## src/rtl/button_conditioner.sv

```systemverilog
// Push-button front end: synchronizes and debounces three raw buttons, emits
// one-cycle press pulses, and auto-repeats the up/down buttons while held.
module button_conditioner #(
  parameter int unsigned DEBOUNCE_CYCLES = 1000000,
  parameter int unsigned HOLD_CYCLES     = 50000000,
  parameter int unsigned REPEAT_CYCLES   = 20000000
) (
  input  logic clk,
  input  logic rst,
  input  logic btn_up_raw,
  input  logic btn_down_raw,
  input  logic btn_mid_raw,
  output logic up,
  output logic down,
  output logic modify,
  output logic up_level,
  output logic down_level,
  output logic mid_level
);

  localparam int unsigned NB       = 3;
  localparam int unsigned DB_MAX   = (DEBOUNCE_CYCLES > 1) ? DEBOUNCE_CYCLES - 1 : 0;
  localparam int unsigned HOLD_MAX = (HOLD_CYCLES > 1) ? HOLD_CYCLES - 1 : 0;
  localparam int unsigned REP_MAX  = (REPEAT_CYCLES > 1) ? REPEAT_CYCLES - 1 : 0;
  localparam int unsigned RPT_BIG  = (HOLD_CYCLES > REPEAT_CYCLES) ? HOLD_CYCLES : REPEAT_CYCLES;
  localparam int unsigned DB_W     = (DEBOUNCE_CYCLES < 2) ? 1 : $clog2(64'(DEBOUNCE_CYCLES) + 64'd1);
  localparam int unsigned RPT_W    = (RPT_BIG < 2) ? 1 : $clog2(64'(RPT_BIG) + 64'd1);

  typedef logic [DB_W-1:0]  db_cnt_t;
  typedef logic [RPT_W-1:0] rpt_cnt_t;

  localparam db_cnt_t  DB_LAST   = db_cnt_t'(DB_MAX);
  localparam rpt_cnt_t HOLD_LAST = rpt_cnt_t'(HOLD_MAX);
  localparam rpt_cnt_t REP_LAST  = rpt_cnt_t'(REP_MAX);

  typedef enum logic {RPT_HOLD, RPT_REPEAT} rpt_state_t;

  logic [NB-1:0] raw, sync1, sync2, stable, level, press;
  db_cnt_t       db_cnt [NB];
  logic [1:0]    held, rpt_fire;
  rpt_state_t    rpt_state [2];
  rpt_state_t    rpt_next  [2];
  rpt_cnt_t      rpt_cnt   [2];

  // Bit order throughout: 0 = up, 1 = down, 2 = middle.
  assign raw = {btn_mid_raw, btn_down_raw, btn_up_raw};

  always_ff @(posedge clk) begin
    if (rst) begin
      sync1  <= '0;
      sync2  <= '0;
      stable <= '0;
      level  <= '0;
      for (int unsigned i = 0; i < NB; i++) db_cnt[i] <= '0;
    end else begin
      sync1 <= raw;
      sync2 <= sync1;
      level <= stable;
      for (int unsigned i = 0; i < NB; i++) begin
        if (sync2[i] == stable[i]) begin
          db_cnt[i] <= '0;
        end else if (db_cnt[i] == DB_LAST) begin
          stable[i] <= ~stable[i];
          db_cnt[i] <= '0;
        end else begin
          db_cnt[i] <= db_cnt[i] + 1'b1;
        end
      end
    end
  end

  assign press   = stable & ~level;
  // Repeat runs only while exactly one of up/down is held.
  assign held[0] = level[0] & ~level[1];
  assign held[1] = level[1] & ~level[0];

  always_comb begin
    for (int unsigned i = 0; i < 2; i++) begin
      rpt_next[i] = rpt_state[i];
      rpt_fire[i] = 1'b0;
      if (!held[i]) begin
        rpt_next[i] = RPT_HOLD;
      end else begin
        case (rpt_state[i])
          RPT_HOLD: begin
            if (rpt_cnt[i] == HOLD_LAST) begin
              rpt_fire[i] = 1'b1;
              rpt_next[i] = RPT_REPEAT;
            end
          end
          RPT_REPEAT: begin
            if (rpt_cnt[i] == REP_LAST) rpt_fire[i] = 1'b1;
          end
          default: rpt_next[i] = RPT_HOLD;
        endcase
      end
    end
  end

  always_ff @(posedge clk) begin
    if (rst) begin
      for (int unsigned i = 0; i < 2; i++) begin
        rpt_state[i] <= RPT_HOLD;
        rpt_cnt[i]   <= '0;
      end
      up     <= 1'b0;
      down   <= 1'b0;
      modify <= 1'b0;
    end else begin
      for (int unsigned i = 0; i < 2; i++) begin
        rpt_state[i] <= rpt_next[i];
        if (!held[i] || rpt_fire[i]) begin
          rpt_cnt[i] <= '0;
        end else if (rpt_cnt[i] != '1) begin
          rpt_cnt[i] <= rpt_cnt[i] + 1'b1;
        end
      end
      // Up wins any same-cycle collision so the outputs never both pulse.
      up     <= press[0] | rpt_fire[0];
      down   <= (press[1] | rpt_fire[1]) & ~(press[0] | rpt_fire[0]);
      modify <= press[2];
    end
  end

  assign up_level   = level[0];
  assign down_level = level[1];
  assign mid_level  = level[2];

endmodule

```

## config.mk

```make
export PLATFORM = ihp-sg13g2
export DESIGN_NAME = button_conditioner
export DESIGN_NICKNAME = d
export VERILOG_FILES = /design/src/rtl/button_conditioner.sv
export SDC_FILE = /design/constraint.sdc
export NUM_CORES = 1
export LEC_CHECK = 0
export ABC_AREA = 1
export BUFFER_PORTS_ARGS = -buffer_cell sg13g2_buf_2
export CELL_PAD_IN_SITES_DETAIL_PLACEMENT = 0
export CELL_PAD_IN_SITES_GLOBAL_PLACEMENT = 1
export CORE_MARGIN = 22
export CORE_UTILIZATION = 55
export CTS_BUF_LIST = sg13g2_buf_8
export CTS_CLUSTER_SIZE = 7
export DETAILED_ROUTE_END_ITERATION = 6
export PLACE_DENSITY = 0.95
export SLEW_MARGIN = 20
export SYNTH_ARGS = -nofsm -noshare
export SYNTH_HDL_FRONTEND = slang
export SYNTH_SLANG_ARGS = --single-unit
```

## constraint.sdc

```tcl
create_clock -name clk -period 6.11 [get_ports clk]
set_clock_uncertainty 0.2 [all_clocks]
set_input_delay 0.611 -clock clk [delete_from_list [all_inputs] [get_ports clk]]
set_output_delay 0.611 -clock clk [all_outputs]
set_load 0.01 [all_outputs]
```

==> Word level (Yosys, flattened, before mapping) <==
Memories as Yosys holds them, arrays and structs flattened.
Cells that the tools add are included.
Widths: inputs -> output; s select.
{ "word_totals": {"ff_bits": 15, "ram_bits": 114, "inputBits": 5, "out_inout_bits": 6, "elab_cells": 146, "memories": 3} }
{ "op_classes": {"addsub": 5, "eq_ne": 12, "n_mux": 77, "bitwise_logic": 33, "n_reduce_logical": 7} }
{ "mem_list": {"columns": ["memory", "depth", "word_bits", "rd", "rd_clocked_by_memory_dff", "wr", "line", "rtl"], "rows": [
  ["db_cnt", 3, 20, 3, 0, 3, "39", "db_cnt_t db_cnt [NB];"],
  ["rpt_cnt", 2, 26, 2, 0, 2, "43", "rpt_cnt_t rpt_cnt [2];"],
  ["rpt_state", 2, 1, 2, 0, 2, "41", "rpt_state_t rpt_state [2];"]
]} }
{ "ops": {"columns": ["cell", "count"], "rows": [
  ["$mux 20", 9],
  ["$mux 26", 4],
  ["$mux 1", 62],
  ["$add 20x1->20 const B", 3],
  ["$eq 20x20->1 const B", 3],
  ["$add 26x1->26 const B", 2],
  ["$eq 26x25->1 const B", 2],
  ["$eq 26x26->1 const B", 2],
  ["$ne 26x26->1 const B", 2],
  ["$or 1x1->1", 17],
  ["$not 1->1", 11],
  ["$reduce_and 2->1", 3],
  ["$pmux 1 s2", 2],
  ["$and 1x1->1", 3],
  ["$and 3x3->3", 1],
  ["$eq 1x1->1", 3],
  ["$not 3->3", 1],
  ["$logic_not 1->1", 2],
  ["$logic_or 1x1->1", 2]
]} }

==> Longest topological paths before layout <==
Gate-level depths: netlist (run 1).
{ "logic_depth": {"depth_word": 10, "mapped_depth": 21} }

==> Worst setup path after synthesis (run 1) <==
OpenSTA, ideal clock, no wires.
{ "synth_timing": {"path_type": "flip-flop to flip-flop", "start": "memory rpt_cnt[0][0] in the netlist's numbering", "end": "memory rpt_cnt[0][10] in the netlist's numbering", "setup_time_ps": 128, "arrival_time_ps": 2007, "t_required_ps": 5782, "path_slack_ps": 3775, "stages_incl_launch_ff": 13, "path_buffers": 2, "period_less_slack_ps": 2335, "path_cell_list": "dfrbpq_1 nand3_1 nor3_2 nand4_1 nor3_2 nand4_1 nor3_2 nand4_1 nor3_2 nand4_1 buf_4 buf_16 a21oi_2"} }
{ "synth_rtl": {"columns": ["element", "line"], "rows": [
  ["start, declared", "43"]
]} }

==> results.json, run 1 <==
{
  "coreArea_mm2": 0.01974,
  "initial_core_util_pct": 55.87,
  "status": "finished with violations",
  "gp_congestion": 0.4719,
  "crit_buf_inv": 2,
  "drv_fanout": 1,
  "nFillCells": 956,
  "fmax_mhz": 314.1,
  "grt_start_max_net_pins": 17,
  "insertion_delay_ps": 300,
  "synth_cell_types": 29,
  "vias": 4505,
  "grt_pass1_vias": 4579,
  "synth_area_mm2": 0.01103,
  "dieArea_mm2": 0.03444,
  "first_iter_violations": 203,
  "tritoncts": "done",
  "syn2layout_area_growth_pct": 19.19,
  "rows": 37,
  "setup_tns_ps": 0,
  "end_kind": "flop",
  "avgViaCountPerCell": 5.338,
  "critical_path.max_fanout": 8,
  "p_leak_nw": 478.3,
  "cts_setup_buffers": 0,
  "p_per_area_mw_per_mm2": 153.1,
  "slowest_stage": "nand4_1",
  "cts_root_buffer": "buf_8",
  "critical_path_class": "flop to flop",
  "startpoint_type": "flop",
  "relSlewSlack_pct": 84.51,
  "hpwl_um": 10950,
  "grt_pass1_wl_um": 25320,
  "drt_wl_total_um": 14690,
  "path_delay_family": "simple AND/OR/NAND/NOR gates",
  "crit_arrival_ps": 3150,
  "min_period_ps": 3184,
  "cts_made_buffers": 49,
  "worst_pin_slew_ps": 388.5,
  "synth_seq_cells": 129,
  "slew_violations": 0,
  "yosys_warnings": 1,
  "htree_levels": 5,
  "ios": 11,
  "power.total_mw": 2.012,
  "cpPeakStageDelay_ps": 390,
  "antenna_found_initial": 0,
  "taps": 0,
  "cap_violations": 0,
  "ys.flop_type": "dfrbpq_1",
  "antenna_cells": 0,
  "dr.pass1.iters": 7,
  "numPortBuffers": 10,
  "cts_resized": 0,
  "ys_seq_area_share_pct": 57.31,
  "post_dp_cell_area_mm2": 0.01198,
  "drive_gt1_share_pct": 10.90,
  "finalHoldViolCount": 0,
  "ant_nets": 0,
  "cts_hold_buf": 0,
  "synth_cells": 653,
  "ir_drop_uv": 1979,
  "die_w_um": 185.6,
  "detail_route.wl_per_cell_um": 17.41,
  "violations": "max-fanout violations",
  "finalCritPeriodShare_pct": 52.11,
  "drc_errors": 0,
  "clkSlewWorstSetupHoldPaths_ps": 20,
  "grt_overflow_total": 0,
  "fin_nets": 850,
  "grt_use_total_pct": 6.204,
  "min_path_type": "flop to flop",
  "final_core_util_pct": 66.58,
  "finalSetupViolCount": 0,
  "fp.dieH_um": 185.6,
  "stdcell_area_mm2": 0.01314,
  "syn-mean-instance-area_um2": 16.89,
  "cp_cell_sequence": "nand3_1 > nor3_2 > nand4_1 > nor3_2 > nand4_1 > nor3_2 > nand4_1 > nor3_2 > nand4_1 > buf_1 > buf_1 > a21oi_2",
  "rsz0062_at_grt": "false",
  "cts.sinks": 129,
  "clock_path_buffers": 3,
  "critical_path_required_ps": 6080
}
## synth_stat cells, drive strengths merged, types with 13 or more instances
master / number / area share [%]
nor2b: 30 / 2.6
inv: 77 / 3.8
nand4: 16 / 1.6
nand3: 19 / 1.6
nor4: 13 / 1.3
nor3: 74 / 6.5
nand2: 54 / 3.6
nor2: 87 / 5.8
buf: 17 / 1.9
dfrbpq: 129 / 57
a21oi: 64 / 6.3
o21ai: 18 / 1.5
xnor2: 29 / 3.8
## layout make-up
class                   instances  area (µm²)  area share (%)
clock inverters                 1       5.443         0.04142
repair buffers                 30       235.9           1.795
multi-input cells             429        4068           30.95
clock buffers                  49        1156           8.795
inverters                      77       420.9           3.203
tie cells                     129       936.2           7.124
flip-flops and latches        129        6320           48.09
## routing by layer
metal	vias up	track usage, %	part of all wire (%)	wire [µm]
Metal3	69	9.569	42	6195
Metal5	-	0	0	0
Metal2	1931	16.00	56	8223
Metal1	2505	-	-	-
Metal4	0	0	1.8	271
## state kept, by name, indices dropped and copies added (netlist names)
register	cells
rpt_state	2
sync2	3
stable	3
modify	1
rpt_cnt	52
db_cnt	60
down	1
level	3
up	1
sync1	3
## per-stage QoR
| stage | worst slack [ps] | instances | hold WS [ps] |
|---|---|---|---|
| after floorplan | 3775 | 781 | 45.60 |
| after global placement | 3148 | 794 | 49.64 |
| after detailed placement | 2955 | 794 | 50.00 |
| after CTS | 2935 | 844 | 58.36 |
| after global routing | 2584 | 844 | 63.72 |
| final | 2926 | 844 | 54.98 |
## placed cells by master (no fill, tap or decap), drive strengths merged
cell and n:
a21o 1, a21oi 64, xor2 6, nand4 16
or3 1, nand3 19, nor2 87, o21ai 18
nand3b 2, nor4 13, nand2 54, inv 78
and2 4, xnor2 29, dfrbpq 129, nor2b 30
nor3 74, nand2b 11, buf 79, tiehi 129
## final timing paths
path / to / slack (ps) / startpoint / cells past startpoint
worst max-delay path: rpt_cnt[0][19] / 2930 / rpt_cnt[0][0] / 12
worst min-delay path: sync2[1] / 50 / sync1[1] / 1
worst max register to register: rpt_cnt[0][19] / 2930 / rpt_cnt[0][0] / 12
worst min register to register: sync2[1] / 50 / sync1[1] / 1
## cell families (layout without fill, tap and decap cells)
logic type / Yosys count / after routing / share of synthesized area [%]
AND/OR/NAND/NOR: 311 / 311 / 24.44
flip-flops: 129 / 129 / 57.31
buffers and inverters: 94 / 157 / 5.727
AO/OA/AOI/OAI: 83 / 83 / 7.849
XOR/XNOR: 35 / 35 / 4.608
other: 1 / 129 / 0.06582
## report_power, final
group          internal, mW  switching [mW]
clock network         0.585           0.263
logic               0.00254          0.0133
registers              1.15        0.000591
total                  1.73           0.277
Power figures use the tool's default switching activity.
==> run 2: changes to the inputs <==
- CORE_UTILIZATION: 55 -> 46
- PLACE_DENSITY: 0.95 -> 0.85
- clock period: 6.11 -> 2.8 ns (I/O delays scaled with it)
==> run 2 against run 1 <==
Against the previous run: the run still ends with max-fanout violations unresolved; worst hold slack better by 2.1 ps; register-to-register slack worse by 2700 ps; via count is 1.2% higher; count of clock-buffer cells in the layout stayed put; setup slack worse by 2700 ps; sequential share of layout area is 0.72 points lower; power is 120% higher; critical path type unchanged; highest routed layer unchanged.
==> results.json, run 2 (same netlist as run 1, synthesis figures left out) <==
{
  "insertion_delay_ps": 300,
  "worst_pin_slew_ps": 374.3,
  "critical_path_required_ps": 2770,
  "min-delay-start": "sync1[0]",
  "drive_gt1_share_pct": 12.34,
  "antenna_found_initial": 0,
  "grt_start_max_net_pins": 17,
  "gp_congestion": 0.4665,
  "initial_core_util_pct": 47.18,
  "dieArea_mm2": 0.03953,
  "clkSlewWorstSetupHoldPaths_ps": 20,
  "drc_errors": 0,
  "finalCritPeriodShare_pct": 91.32,
  "critical_path.max_fanout": 8,
  "grt_pass1_wl_um": 26350,
  "end_kind": "flop",
  "violations": "max-fanout violations",
  "vias": 4558,
  "coreArea_mm2": 0.02337,
  "ant_nets": 0,
  "slew_violations": 0,
  "crit_start": "rpt_cnt[0][0]",
  "clock_path_buffers": 3,
  "dr.pass1.iters": 4,
  "detail_route.wl_per_cell_um": 18.04,
  "fin_hold_ws_ps": 57.08,
  "finalHoldViolCount": 0,
  "largest_reg_flops": 60,
  "drv_fanout": 1,
  "startpoint_type": "flop",
  "critical_path_class": "flop to flop",
  "p_leak_nw": 686.8,
  "fp.dieH_um": 198.8,
  "ios": 11,
  "drt_wl_total_um": 15490,
  "rows": 40,
  "finalSetupViolCount": 0,
  "layout_common_cells": "dfrbpq_1 (129), tiehi (129), nor2_1 (83)",
  "numPortBuffers": 10,
  "cts.sinks": 129,
  "cap_violations": 0,
  "fin_nets": 865,
  "relSlewSlack_pct": 85.07,
  "cts_made_buffers": 49,
  "rr_startpoint": "rpt_cnt[0][0]",
  "fmax_mhz": 391.1,
  "grt_use_total_pct": 5.563,
  "ir_drop_uv": 5957,
  "p_per_area_mw_per_mm2": 331.5,
  "taps": 0,
  "crit_arrival_ps": 2520,
  "die_w_um": 198.8,
  "largestRegisters": "db_cnt: 60 flops, rpt_cnt: 52 flops",
  "min_period_ps": 2557,
  "status": "finished with violations",
  "cts_root_buffer": "buf_8",
  "top_register": "db_cnt",
  "syn2layout_area_growth_pct": 21.00,
  "htree_levels": 5,
  "setup_tns_ps": 0,
  "min_path_type": "flop to flop",
  "avgViaCountPerCell": 5.306,
  "hpwl_um": 11070,
  "tritoncts": "done",
  "grt_overflow_total": 0,
  "first_iter_violations": 170,
  "grt_pass1_vias": 4767,
  "antenna_cells": 0
}
==> run 2: final cells by class <==
type,instances,area (µm²)
clock inverter,1,5.443
tie,129,936.2
fill,1261,10030
inverter,77,420.9
sequential,129,6320
timing repair buffer,45,384.7
clock buffer,49,1156
multi-input combinational,429,4119
==> run 2: worst max-delay path, cell delays in order (launching register included) <==
cell and delay [ps]:
dfrbpq_1 210, nand3_1 200, nor3_2 170, nand4_1 140, buf_2 110, nor3_2 140, nand4_1 130, buf_2 110
nor3_2 150, nand4_1 220, nor3_2 120, nand4_1 190, buf_1 230, a21oi_1 110
==> run 2: worst paths after layout <==
kind / endpoint / slack [ps] / cells after the start
setup / recovery: rpt_cnt[0][2] / 240 / 13
hold / removal: sync2[0] / 60 / 1
setup reg to reg: rpt_cnt[0][2] / 240 / 13
hold reg to reg: sync2[0] / 60 / 1
==> run 2: metrics by stage <==
stage	cell area [µm²]	setup WS [ps]	util, %	total power, mW	instances
2_1_floorplan	11960	464.7	-	2.550	781
3_3_place_gp	12000	158.0	51.34	2.555	796
3_5_place_dp	12000	57.87	51.34	2.555	796
4_1_cts	13210	26.99	56.51	4.453	849
5_1_grt	13340	-15.72	57.09	4.553	859
6_report	13340	243.2	57.09	4.422	859
==> run 2: layer usage <==
| metal | vias to the layer above | global-route usage, % | routed length [µm] | share of wire (%) |
|---|---|---|---|---|
| Metal2 | 1960 | 14.24 | 8898 | 57 |
| Metal3 | 63 | 8.554 | 6298 | 41 |
| Metal5 | - | 0 | 0 | 0 |
| Metal1 | 2535 | - | - | - |
| Metal4 | 0 | 0.1130 | 297 | 1.9 |
==> run 2: where the power goes <==
group	internal [mW]	total, mW	switching (mW)
sequential	2.50	2.50	0.00131
clock	1.28	1.88	0.602
combinational	0.00768	0.0371	0.0293
total	3.79	4.42	0.633
==> run 2: what timing repair did <==
action / in CTS / in global routing
gates resized for setup: 0 / 10
setup endpoints to repair: 0 / 53
hold buffers: 3 / 0
endpoints found under the hold margin: 3 / 0
setup buffers: 0 / 10
==> run 3: changes to the inputs <==
- RECOVER_POWER: default -> 25
==> run 3 against run 2 <==
Against the previous run: the run still ends with max-fanout violations unresolved; cell count did not move; clock power barely moved; sequential cell count did not move; via count did not move; global-route usage did not move; count of clock-buffer cells in the layout did not move.
==> results.json, run 3 (same netlist as run 1, synthesis figures left out) <==
{
  "status": "finished with violations",
  "violations": "max-fanout violations",
  "clock_path_buffers": 3,
  "coreArea_mm2": 0.02337,
  "numPortBuffers": 10,
  "ios": 11,
  "rows": 40,
  "rr_startpoint": "rpt_cnt[0][0]",
  "reg2regPathDepth": 13,
  "insertion_delay_ps": 300,
  "whs_endpoint": "sync2[0]",
  "die_w_um": 198.8,
  "syn2layout_area_growth_pct": 20.88,
  "crit_arrival_ps": 2520,
  "worst_slack_ps": 243.4,
  "grt_start_max_net_pins": 17,
  "wl_metal3_um": 6292,
  "critical_path_class": "flop to flop",
  "min_period_ps": 2557,
  "cts.sinks": 129,
  "finalHoldViolCount": 0,
  "fp.dieH_um": 198.8,
  "dr.pass1.iters": 4,
  "critical_path_required_ps": 2770,
  "dp_slack_ps": 57.87,
  "htree_levels": 5,
  "end_kind": "flop",
  "fin_nets": 865,
  "avgViaCountPerCell": 5.306,
  "grt_use_total_pct": 5.563,
  "gp_congestion": 0.4665,
  "taps": 0,
  "dieArea_mm2": 0.03953,
  "p_leak_nw": 687.0,
  "grt_overflow_total": 0,
  "ir_drop_uv": 5953,
  "setup_tns_ps": 0,
  "initial_core_util_pct": 47.18,
  "grt_pass1_vias": 4767,
  "final_core_util_pct": 57.03,
  "r2r_end": "rpt_cnt[0][2]",
  "slew_violations": 0,
  "stdcell_count": 859,
  "layout_common_cells": "dfrbpq_1 (129), tiehi (129), nor2_1 (83)",
  "startpoint_type": "flop",
  "dp_cells": 796,
  "largestRegisters": "db_cnt: 60 flops, rpt_cnt: 52 flops",
  "wl_metal2_um": 8899,
  "cts_root_buffer": "buf_8",
  "first_iter_violations": 158,
  "cap_violations": 0,
  "p_per_area_mw_per_mm2": 331.8,
  "nFillCells": 1264,
  "grt_pass1_wl_um": 26350,
  "rrSetupSlack_ps": 240,
  "hpwl_um": 11070,
  "fmax_mhz": 391.2,
  "min_path_type": "flop to flop",
  "drt_wl_total_um": 15490,
  "worst_pin_slew_ps": 374.3,
  "min-delay-start": "sync1[0]",
  "drive_gt1_share_pct": 11.53,
  "drc_errors": 0,
  "largest_reg_flops": 60,
  "fin_hold_ws_ps": 57.09,
  "wl_metal4_um": 297,
  "detail_route.wl_per_cell_um": 18.03,
  "holdPathStages": 1,
  "cts_made_buffers": 49,
  "finalSetupViolCount": 0,
  "top_register": "db_cnt",
  "antenna_found_initial": 0,
  "drv_fanout": 1,
  "vias": 4558,
  "relSlewSlack_pct": 85.07,
  "tritoncts": "done",
  "ant_nets": 0,
  "antenna_cells": 0,
  "clkSlewWorstSetupHoldPaths_ps": 20,
  "finalCritPeriodShare_pct": 91.31,
  "critical_path.max_fanout": 8
}
==> run 3: cell count changes in the layout (fill, tap and decap cells not counted) <==
cell,change
buf_1,+7
buf_2,-7
==> run 3: how the worst max path moves through the flow <==
stage                   from             end  slack, ps
3_5_place_dp   rpt_cnt[1][0]   rpt_cnt[1][6]         60
3_3_place_gp   rpt_cnt[1][0]   rpt_cnt[1][0]        160
6_report       rpt_cnt[0][0]   rpt_cnt[0][2]        240
4_1_cts        rpt_cnt[1][0]   rpt_cnt[1][6]         30
2_1_floorplan  rpt_cnt[0][0]  rpt_cnt[0][10]        460
5_1_grt        rpt_cnt[0][0]   rpt_cnt[0][2]        -20
==> run 3: where the power goes <==
part	internal, mW	switching [mW]	total (mW)
clock network	1.28	0.602	1.88
registers	2.50	0.00131	2.50
logic	0.00753	0.0293	0.0369
total	3.79	0.633	4.42
==> run 3: worst max-delay path: stages, from the launching register on <==
cell	delay (ps)
dfrbpq_1	210
nand3_1	200
nor3_2	170
nand4_1	140
buf_2	110
nor3_2	140
nand4_1	130
buf_2	110
nor3_2	150
nand4_1	220
nor3_2	120
nand4_1	190
buf_1	230
a21oi_1	110
==> run 3: per-layer routing <==
metal | GRT usage, % | up-vias | share of wire, %
Metal5 | 0 | - | 0
Metal4 | 0.1130 | 0 | 1.9
Metal3 | 8.554 | 63 | 41
Metal2 | 14.24 | 1960 | 57
Metal1 | - | 2535 | -
==> run 3: stage by stage <==
step	power (mW)	area, µm²
floorplan	2.550	11960
finish	4.422	13330
global placement	2.555	12000
detailed placement	2.555	12000
global route	4.553	13330
CTS	4.453	13210
==> run 3: cell type report <==
| type | count | area (µm²) | area share, % |
|---|---|---|---|
| timing repair buffer | 45 | 372.0 | 2.791 |
| clock inverter | 1 | 5.443 | 0.04084 |
| multi-input combinational | 429 | 4119 | 30.90 |
| sequential | 129 | 6320 | 47.41 |
| clock buffer | 49 | 1156 | 8.671 |
| tie | 129 | 936.2 | 7.024 |
| inverter | 77 | 420.9 | 3.158 |
==> run 3: what timing repair did <==
| action | in CTS | in global routing |
|---|---|---|
| setup buffers | 0 | 10 |
| hold buffers | 3 | 0 |
| resized for setup | 0 | 10 |
| hold endpoints to repair | 3 | 0 |
| endpoints found under the setup margin | 0 | 53 |
